File: config.mk
export PLATFORM = asap7
export DESIGN_NAME = seq_mult_param
export DESIGN_NICKNAME = d
export VERILOG_FILES = /design/src/rtl/seq_mult_param_pkg.sv /design/src/rtl/seq_mult_param_fulladder_n.sv /design/src/rtl/seq_mult_param.sv
export SDC_FILE = /design/constraint.sdc
export NUM_CORES = 1
export LEC_CHECK = 0
export BUFFER_PORTS_ARGS = -buffer_cell BUFx2_ASAP7_75t_R
export CORE_MARGIN = 2
export CORE_UTILIZATION = 47
export CORNER = WC
export DETAILED_ROUTE_END_ITERATION = 6
export PLACE_DENSITY = 0.77
export SETUP_SLACK_MARGIN = 40.0
export SYNTH_ARGS = -nofsm -noshare
export SYNTH_HDL_FRONTEND = slang
export SYNTH_SLANG_ARGS = --single-unit
File: constraint.sdc
# times in ps, capacitances in fF
create_clock -name clk -period 2620 [get_ports clk]
set_input_delay 262 -clock clk [delete_from_list [all_inputs] [get_ports clk]]
set_output_delay 262 -clock clk [all_outputs]
set_load 0.5 [all_outputs]
File: src/rtl/seq_mult_param_pkg.sv
// mult_pkg: operand-mode encodings and FSM state type for seq_mult_param
package mult_pkg;
  typedef enum logic [1:0] {
    MODE_UU  = 2'b00,
    MODE_SS  = 2'b01,
    MODE_SU  = 2'b10,
    MODE_RSV = 2'b11
  } mode_t;
  typedef enum logic [1:0] {S_IDLE, S_CALC, S_FIX} state_t;
endpackage

File: src/rtl/seq_mult_param_fulladder_n.sv
// fulladder_n: N-bit ripple-carry adder
//   a, b : N-bit addends    cin  : carry in
//   sum  : N-bit sum        cout : carry out
module fulladder_n #(
  parameter int N = 32
) (
  input  logic [N-1:0] a,
  input  logic [N-1:0] b,
  input  logic         cin,
  output logic [N-1:0] sum,
  output logic         cout
);
  logic [N:0] c;
  assign c[0] = cin;
  for (genvar i = 0; i < N; i++) begin : g_bit
    assign sum[i]   = a[i] ^ b[i] ^ c[i];
    assign c[i+1]   = (a[i] & b[i]) | (c[i] & (a[i] ^ b[i]));
  end
  assign cout = c[N];
endmodule

File: src/rtl/seq_mult_param.sv
// seq_mult_param: iterative shift-add multiplier, WIDTH x WIDTH -> 2*WIDTH, with start/busy/done handshake
//   clk, rst_n (async active-low) | start, mode[1:0], a, b : request
//   busy, done, higher, lower : status and registered product
//   SEQ_MULT_ZERO_BYPASS_EN : zero operand skips the iteration phase
module seq_mult_param
  import mult_pkg::*;
#(
  parameter int WIDTH = 32,
  parameter int CNT_W = $clog2(WIDTH)
) (
  input  logic             clk,
  input  logic             rst_n,
  input  logic             start,
  input  logic [1:0]       mode,
  input  logic [WIDTH-1:0] a,
  input  logic [WIDTH-1:0] b,
  output logic             busy,
  output logic             done,
  output logic [WIDTH-1:0] lower,
  output logic [WIDTH-1:0] higher
);
  state_t state, state_nx;
  mode_t m;
  logic [WIDTH-1:0] mcand, mplier, acc, sum, addend, mag_a, mag_b;
  logic [CNT_W-1:0] count;
  logic [2*WIDTH-1:0] prod;
  logic neg, carry, sgn_a, sgn_b, byp, last;
  assign m     = mode_t'(mode);
  assign sgn_a = (m == MODE_SS || m == MODE_SU) && a[WIDTH-1];
  assign sgn_b = m == MODE_SS && b[WIDTH-1];
  // unsigned WIDTH-bit magnitude: -(-2^(WIDTH-1)) wraps to 2^(WIDTH-1), which is exact
  assign mag_a = sgn_a ? -a : a;
  assign mag_b = sgn_b ? -b : b;
  assign last  = count == CNT_W'(WIDTH - 1);
`ifdef SEQ_MULT_ZERO_BYPASS_EN
  assign byp = a == '0 || b == '0;
`else
  assign byp = 1'b0;
`endif
  assign addend = mplier[0] ? mcand : '0;
  fulladder_n #(.N(WIDTH)) u_add (
    .a   (acc),
    .b   (addend),
    .cin (1'b0),
    .sum (sum),
    .cout(carry)
  );
  assign prod = neg ? -{acc, mplier} : {acc, mplier};
  always_comb begin
    state_nx = state;
    state_nx = state == S_IDLE ? (start ? (byp ? S_FIX : S_CALC) : S_IDLE) :
               state == S_CALC ? (last ? S_FIX : S_CALC) : S_IDLE;
  end
  always_ff @(posedge clk or negedge rst_n)
    if (!rst_n) state <= S_IDLE;
    else state <= state_nx;
  always_ff @(posedge clk or negedge rst_n)
    if (!rst_n) begin
      busy   <= 1'b0;
      done   <= 1'b0;
      lower  <= '0;
      higher <= '0;
      mcand  <= '0;
      mplier <= '0;
      acc    <= '0;
      count  <= '0;
      neg    <= 1'b0;
    end else begin
      done <= state == S_FIX;
      // stays high through the done cycle; a start in that cycle keeps it high
      busy <= state == S_IDLE ? start : 1'b1;
      if (state == S_IDLE && start) begin
        mcand  <= mag_a;
        mplier <= byp ? '0 : mag_b;
        neg    <= !byp && (sgn_a ^ sgn_b);
        acc    <= '0;
        count  <= '0;
      end else if (state == S_CALC) begin
        {acc, mplier} <= {carry, sum, mplier[WIDTH-1:1]};
        count         <= count + CNT_W'(1);
      end else if (state == S_FIX) begin
        {higher, lower} <= prod;
      end
    end
endmodule
==> results.txt, run 1 <==
----------------------------------------------------
[Setup path]
  Crit path max fanout ... 30
  Critical path endpoint category ... flop
  Most numerous cell on the critical path ... FAx1_ASAP7_75t_R
  Critical Path Slowest Stage Cell ... DFFASRHQNx1_ASAP7_75t_R
  Crit path kind ... reg2reg
  Worst R2R Setup Slack ... 244 ps
  Critical path required time ... roughly 2700 ps
  Highest cell delay on the worst timing path ... around 140 ps
  Crit path arrival time ... 2466 ps
  Kind of start point of the critical path ... flop

[GRT]
  Vias in the first global route ... 12.1k
  Largest net degree at the start of global routing ... a little under 90
  GRT Residual Overflow ... 0
  Total track usage ... under 10%
  Wire length of the first global-routing pass ... between 6000 and 7000 microns

[CTS]
  Cts hold-fix bufs ... 0
  Clk pin slew, worst setup/hold paths ... roughly 24 ps
  Clock latency reported for the late side of the worst-skew pair ... 131 ps
  Number of buffers inserted during clock tree synthesis ... 17
  Post-CTS Setup Inserts ... 0
  Deepest level of the CTS H-tree ... 4
  Maximum clock path buffer count ... 2
  TritonCTS clock tree ... built
  Clock sinks ... 170
  Number of gates resized after CTS ... 0
  Root Driver ... BUFx4_ASAP7_75t_R

[Pwr]
  Total power consumption of the routed design ... between 0.3 and 0.4 mW
  Power Dens Cells ... roughly 1900 nW/um^2
  P_leak ... slightly below 2000 nW
  VDD IR-drop max ... about 730 uV

[Run status]
  Status ... complete, no violations

[Floorplan]
  Chip height ... between 20 and 25 microns
  Die Outline Area ... about 560 sq um
  Core box area ... about 380 sq um
  Initial Utilization ... around 48%
  Horizontal extent of the die ... ~24 microns
  Top-level I/O count ... 135
  Site row count ... roughly 70

[Yosys]
  Number of storage elements in the synthesis netlist ... between 150 and 200
  Synthesized instance count ... 1364
  Yosys cell types ... 44
  Proportion of synthesized chip area in sequential cells ... a little over a third
  Cell type with the highest aggregate area in the netlist ... DFFASRHQNx1_ASAP7_75t_R
  Netlist Area Pre-Place ... 183 sq um
  Warning count from the yosys run ... 1
  Post-Syn Area per Cell ... 0.134 sq um
  Area share of the largest cell type after synthesis ... between 30% and 40%
  Biggest area contributors in the synthesized netlist ... DFFASRHQNx1_ASAP7_75t_R (35%), AO21x1_ASAP7_75t_R (4.9%), BUFx2_ASAP7_75t_R (4.3%)

[STA]
  Final period utilization ... 90.7%
  Setup Skew ... ~8.6 ps
  Post-route setup TNS ... 0 ps
  RSZ-0062 raised after global routing ... no
  Final critical path time including I/O delays and setup ... 2376 ps
  Relative max-transition margin ... between 10% and 20%
  Pins over their slew limit ... 0
  Transition time of the tightest slew-check pin ... 280 ps
  Max Freq ... ~420 MHz
  Number of endpoints failing setup at the final stage ... 0
  Least setup slack across all paths after layout ... between 200 and 250 ps
  Final hold violation count ... 0

[Place]
  Cell area reported after detailed placement ... slightly below 200 sq um
  Port-buffer cells ... between 100 and 150
  Post-placement worst setup slack ... roughly 250 ps
  Detailed placement HPWL ... 3310 microns
  Final Wtd Congestion ... between 0.5 and 0.6

[Routing]
  Number of detailed-routing iterations run before antenna repair ... 4
  Via density per instance ... about 8
  M4 wire len ... ~630 microns
  Antenna-violating nets left ... 0
  Iteration-0 DRC Markers ... 390
  M3 Wirelength ... roughly 1900 microns
  Via Count ... roughly 14k
  Wire length the detailed router placed on M2 ... roughly 1600 microns
  DRC viols ... 0
  Detailed-route wire length per cell ... approximately 2.5 microns
  Sum of routed wire length over all layers ... between 4000 and 5000 microns

[Finish]
  Top library cells by usage in the layout, fill and taps aside ... DFFASRHQNx1_ASAP7_75t_R (170), TIEHIx1_ASAP7_75t_R (170), INVx1_ASAP7_75t_R (147), BUFx2_ASAP7_75t_R (147), AO21x1_ASAP7_75t_R (103)
  Layout cell share with drive strength beyond 1 ... 29.2%
  Post-layout net count ... 1673
  Finished Cell Area ... between 200 and 250 sq um
  Layout-stage area growth over the synthesis result ... 9.67%
  Diode count ... 0

[Hold path]
  Path class of the lowest-slack min-delay path ... reg2reg

[Run]
  Reported max-cap violation count ... 0

----------------------------------------------------
-- Yosys cell counts (all sizes together) --
library cell    n
OR4            35
AO211           2
AND3           88
OAI22           1
AO32           26
OA21           57
BUF           132
FA             31
XOR2           34
NAND3           8
NOR3            6
OR2            47
NOR2           35
OA31            7
AOI21          14
AO221           5
AO21          104
AND5           23
AOI22           2
XNOR2          20
OA22            1
OR5            10
NAND2          68
AO222           1
OAI21          27
AOI211         32
AND2           53
OA211          36
DFFASRHQN     170
INV           149
OR3            66
AND4           59
TIEHI           1
AO31           10
AOI221          4
-- critical path, delay by kind of cell, from the launching register on --
kind | cells | cell delay (ps)
compound gates | 1 | 28
fa+ha+maj | 30 | 1147
buf+inv | 29 | 958
flops | 1 | 141
simple gates | 1 | 58
-- worst paths after layout --
check                                from        end  cells past startpoint
worst max register to register  mplier[0]    acc[30]                     61
worst min-delay path             mcand[8]   mcand[8]                      1
min in group asynchronous           rst_n  mcand[19]                      1
worst max-delay path            mplier[0]    acc[30]                     61
worst min register to register   mcand[8]   mcand[8]                      1
max in group asynchronous           rst_n  lower[14]                      2
-- logic make-up after synthesis --
logic type,synth area share [%]
fa+ha+maj,3.46
buf+inv,9.22
other cells,0.0239
simple gates,26.0
compound gates,21.4
xor+xnor,4.73
flops,35.2
-- state kept, by name, summed over array words and instances (netlist names) --
name,count
busy,1
acc,32
done,1
state,2
count,5
mcand,32
neg,1
lower,32
higher,32
mplier,32
-- where the power goes --
| part | internal, mW | leakage (nW) | switching [mW] |
|---|---|---|---|
| Sequential | 0.0934 | 389 | 0.0360 |
| Clock | 0.0272 | 97.6 | 0.0228 |
| Combinational | 0.104 | 1440 | 0.0915 |
| Total | 0.224 | 1930 | 0.150 |
-- stage by stage --
| step | instances | hold slack [ps] | utilization, % |
|---|---|---|---|
| detailed placement | 1698 | 82.0 | 51.2 |
| finish | 1729 | 80.8 | 52.5 |
| global placement | 1698 | 81.6 | 51.2 |
| CTS | 1729 | 81.8 | 52.5 |
| floorplan | 1533 | 78.4 | - |
| global route | 1729 | 85.7 | 52.5 |
-- layout make-up --
cell class,instances,area [sq um]
clock buffers,22,4.20
clock inverters,9,0.758
fillers,1943,181
inverters,149,6.56
multi-input cells,912,102
flip-flops and latches,170,64.4
well taps,144,4.20
tie cells,170,7.44
repair buffers,153,11.5
-- routing by layer --
metal	vias up	track usage, %	share of wire, %
M2	7621	22.8	38
M3	1175	16.6	45
M6	0	0	0
M4	105	3.32	14
M1	4954	-	-
M7	-	0	0
M5	0	2.57	3.3
(Power assumes the default switching activity.)
==> inputs of run 2 (changes only) <==
- CELL_PAD_IN_SITES_DETAIL_PLACEMENT: unset -> 1
- CELL_PAD_IN_SITES_GLOBAL_PLACEMENT: unset -> 2
- CORE_UTILIZATION: 47 -> 41
- PLACE_DENSITY: 0.77 -> 0.94
==> run 2 against run 1 <==
  * Non-clock buffer count shrank 2
  * Cell area rose by 0.49%
  * Combinational power is essentially flat
  * Sequential cell count is the same
  * Critical path type unchanged
  * Largest cell class unchanged
  * First-iteration DRC count down 13%
  * Sequential power barely moved
  * Cell count up 0.52%
==> results.txt, run 2 (synthesized netlist as in run 1, its figures left out) <==
----------------------------------------------------
[Run status]
  Status ... complete, no violations (unchanged)

[Finish]
  Final core utilization ... 46.1% (was 52.5%)
  Number of standard cells in the layout, taps in and fillers out ... 1738 (was 1729)
  Finished Cell Area ... 202 sq um (was 201 sq um)
  Layout-stage area growth over the synthesis result ... 10.2% (was 9.67%)
  Layout cell share with drive strength beyond 1 ... 29.2% (about the same)
  Diode count ... 0 (unchanged)
  Top library cells by usage in the layout, fill and taps aside ... DFFASRHQNx1_ASAP7_75t_R (170), TIEHIx1_ASAP7_75t_R (170), INVx1_ASAP7_75t_R (147) (was DFFASRHQNx1_ASAP7_75t_R (170), TIEHIx1_ASAP7_75t_R (170), INVx1_ASAP7_75t_R (147), BUFx2_ASAP7_75t_R (147), AO21x1_ASAP7_75t_R (103))
  Filler Cell Count ... 2872 (was 1943)
  Post-layout net count ... 1671 (was 1673)

[Routing]
  Via Count ... 13.9k (about the same)
  Antenna-violating nets left ... 0 (unchanged)
  Detailed-route wire length per cell ... 2.74 microns (was 2.52 microns)
  Number of detailed-routing iterations run before antenna repair ... 4 (unchanged)
  Sum of routed wire length over all layers ... 4760 microns (was 4360 microns)
  Iteration-0 DRC Markers ... 340 (was 390)
  DRC viols ... 0 (unchanged)
  Via density per instance ... 8.01 (about the same)

[Setup path]
  Most numerous cell on the critical path ... FAx1_ASAP7_75t_R (unchanged)
  Kind of start point of the critical path ... flop (unchanged)
  Critical Path Slowest Stage Cell ... DFFASRHQNx1_ASAP7_75t_R (unchanged)
  Crit path kind ... reg2reg (unchanged)
  Critical path required time ... 2712 ps (was 2710 ps)
  Crit path max fanout ... 11 (was 30)
  Crit path arrival time ... 2453 ps (was 2466 ps)
  Highest cell delay on the worst timing path ... 144 ps (was 141 ps)
  Critical path endpoint category ... flop (unchanged)

[CTS]
  Root Driver ... BUFx4_ASAP7_75t_R (unchanged)
  Clock sinks ... 170 (unchanged)
  TritonCTS clock tree ... built (unchanged)
  Clock latency reported for the late side of the worst-skew pair ... 131 ps (about the same)
  Deepest level of the CTS H-tree ... 4 (unchanged)
  Maximum clock path buffer count ... 2 (unchanged)
  Number of buffers inserted during clock tree synthesis ... 17 (unchanged)
  Post-CTS Setup Inserts ... 0 (unchanged)
  Cts hold-fix bufs ... 0 (unchanged)
  Number of gates resized after CTS ... 0 (unchanged)
  Clk pin slew, worst setup/hold paths ... 27 ps (was 24 ps)

[STA]
  Final critical path time including I/O delays and setup ... 2361 ps (was 2376 ps)
  Final hold violation count ... 0 (unchanged)
  Number of endpoints failing setup at the final stage ... 0 (unchanged)
  Setup Skew ... 9.54 ps (was 8.55 ps)
  Post-route setup TNS ... 0 ps (unchanged)
  Transition time of the tightest slew-check pin ... 272 ps (was 280 ps)
  Worst-case hold slack ... 85.6 ps (was 80.8 ps)
  Relative max-transition margin ... 15.1% (was 12.6%)
  Pins over their slew limit ... 0 (unchanged)
  Final period utilization ... 90.1% (was 90.7%)
  RSZ-0062 raised after global routing ... no (unchanged)
  Least setup slack across all paths after layout ... 259 ps (was 244 ps)
  Max Freq ... 423 MHz (was 421 MHz)

[GRT]
  Wire length of the first global-routing pass ... 7230 microns (was 6690 microns)
  Total track usage ... 8.84% (was 9.18%)
  Vias in the first global route ... 12.5k (was 12.1k)
  Largest net degree at the start of global routing ... 89 (unchanged)
  GRT Residual Overflow ... 0 (unchanged)

[Floorplan]
  Core box area ... 438 sq um (was 382 sq um)
  Horizontal extent of the die ... 25.1 microns (was 23.7 microns)
  Die Outline Area ... 631 sq um (was 563 sq um)
  Initial Utilization ... 41.8% (was 47.9%)
  Top-level I/O count ... 135 (unchanged)
  Site row count ... 77 (was 72)
  Chip height ... 25.1 microns (was 23.7 microns)

[Pwr]
  Total power consumption of the routed design ... 0.380 mW (was 0.377 mW)
  VDD IR-drop max ... 613 uV (was 726 uV)
  P_leak ... 1930 nW (about the same)
  Power Dens Cells ... 1880 nW/um^2 (about the same)

[Place]
  Detailed placement HPWL ... 3610 microns (was 3310 microns)
  Number of cells after detailed placement ... 1706 (was 1698)
  Port-buffer cells ... 134 (unchanged)
  Cell area reported after detailed placement ... 196 sq um (about the same)
  Post-placement worst setup slack ... 256 ps (was 248 ps)
  Final Wtd Congestion ... 0.575 (was 0.600)

[Hold path]
  Path class of the lowest-slack min-delay path ... reg2reg (unchanged)

[Run]
  Reported max-cap violation count ... 0 (unchanged)

----------------------------------------------------
-- run 2: cell count changes in the layout (fill, tap and decap cells not counted), sizes merged --
cell     change
INV          +1
BUF          -5
CKINVDC      +3
-- run 2: power by group --
| group | switching [mW] | internal, mW |
|---|---|---|
| Clock | 0.0254 | 0.0260 |
| Combinational | 0.0930 | 0.104 |
| Sequential | 0.0368 | 0.0934 |
-- run 2: final cells by class --
| cell class | instances | area (sq um) | area share (%) |
|---|---|---|---|
| tap | 154 | 4.49 | 2.23 |
| clock inverter | 13 | 1.94 | 0.961 |
| timing repair buffer | 151 | 11.4 | 5.65 |
| tie | 170 | 7.44 | 3.69 |
| sequential | 170 | 64.4 | 31.9 |
| multi-input combinational | 912 | 102 | 50.4 |
| inverter | 149 | 6.56 | 3.25 |
| clock buffer | 19 | 3.78 | 1.87 |
-- run 2: path summary, 6_finish.rpt --
path	startpoint	end	slack, ps	depth (start not counted)
max reg2reg	mplier[0]	acc[30]	259	62
min	mcand[8]	mcand[8]	86	1
max	mplier[0]	acc[30]	259	62
max in group asynchronous	rst_n	mcand[11]	2247	2
min reg2reg	mcand[8]	mcand[8]	86	1
min in group asynchronous	rst_n	lower[12]	155	1
-- run 2: per-layer routing --
layer  vias up  part of all wire (%)  wire, microns  GRT usage (%)
M7           -                     0              0              0
M4         103                    12            571           3.20
M5           4                   2.9            138           2.25
M6           0                     0              0              0
M2        7944                    41           1960           22.6
M1        4952                     -              -              -
M3         913                    44           2090           15.6
-- run 2: critical path: cells and delay by family, from the launching register on --
kind	cells	cell delay (ps)
and+or+nand+nor	1	73
buffers and inverters	29	887
adders and majority gates	31	1188
AOI/OAI and AO/OA	1	28
DFF	1	144
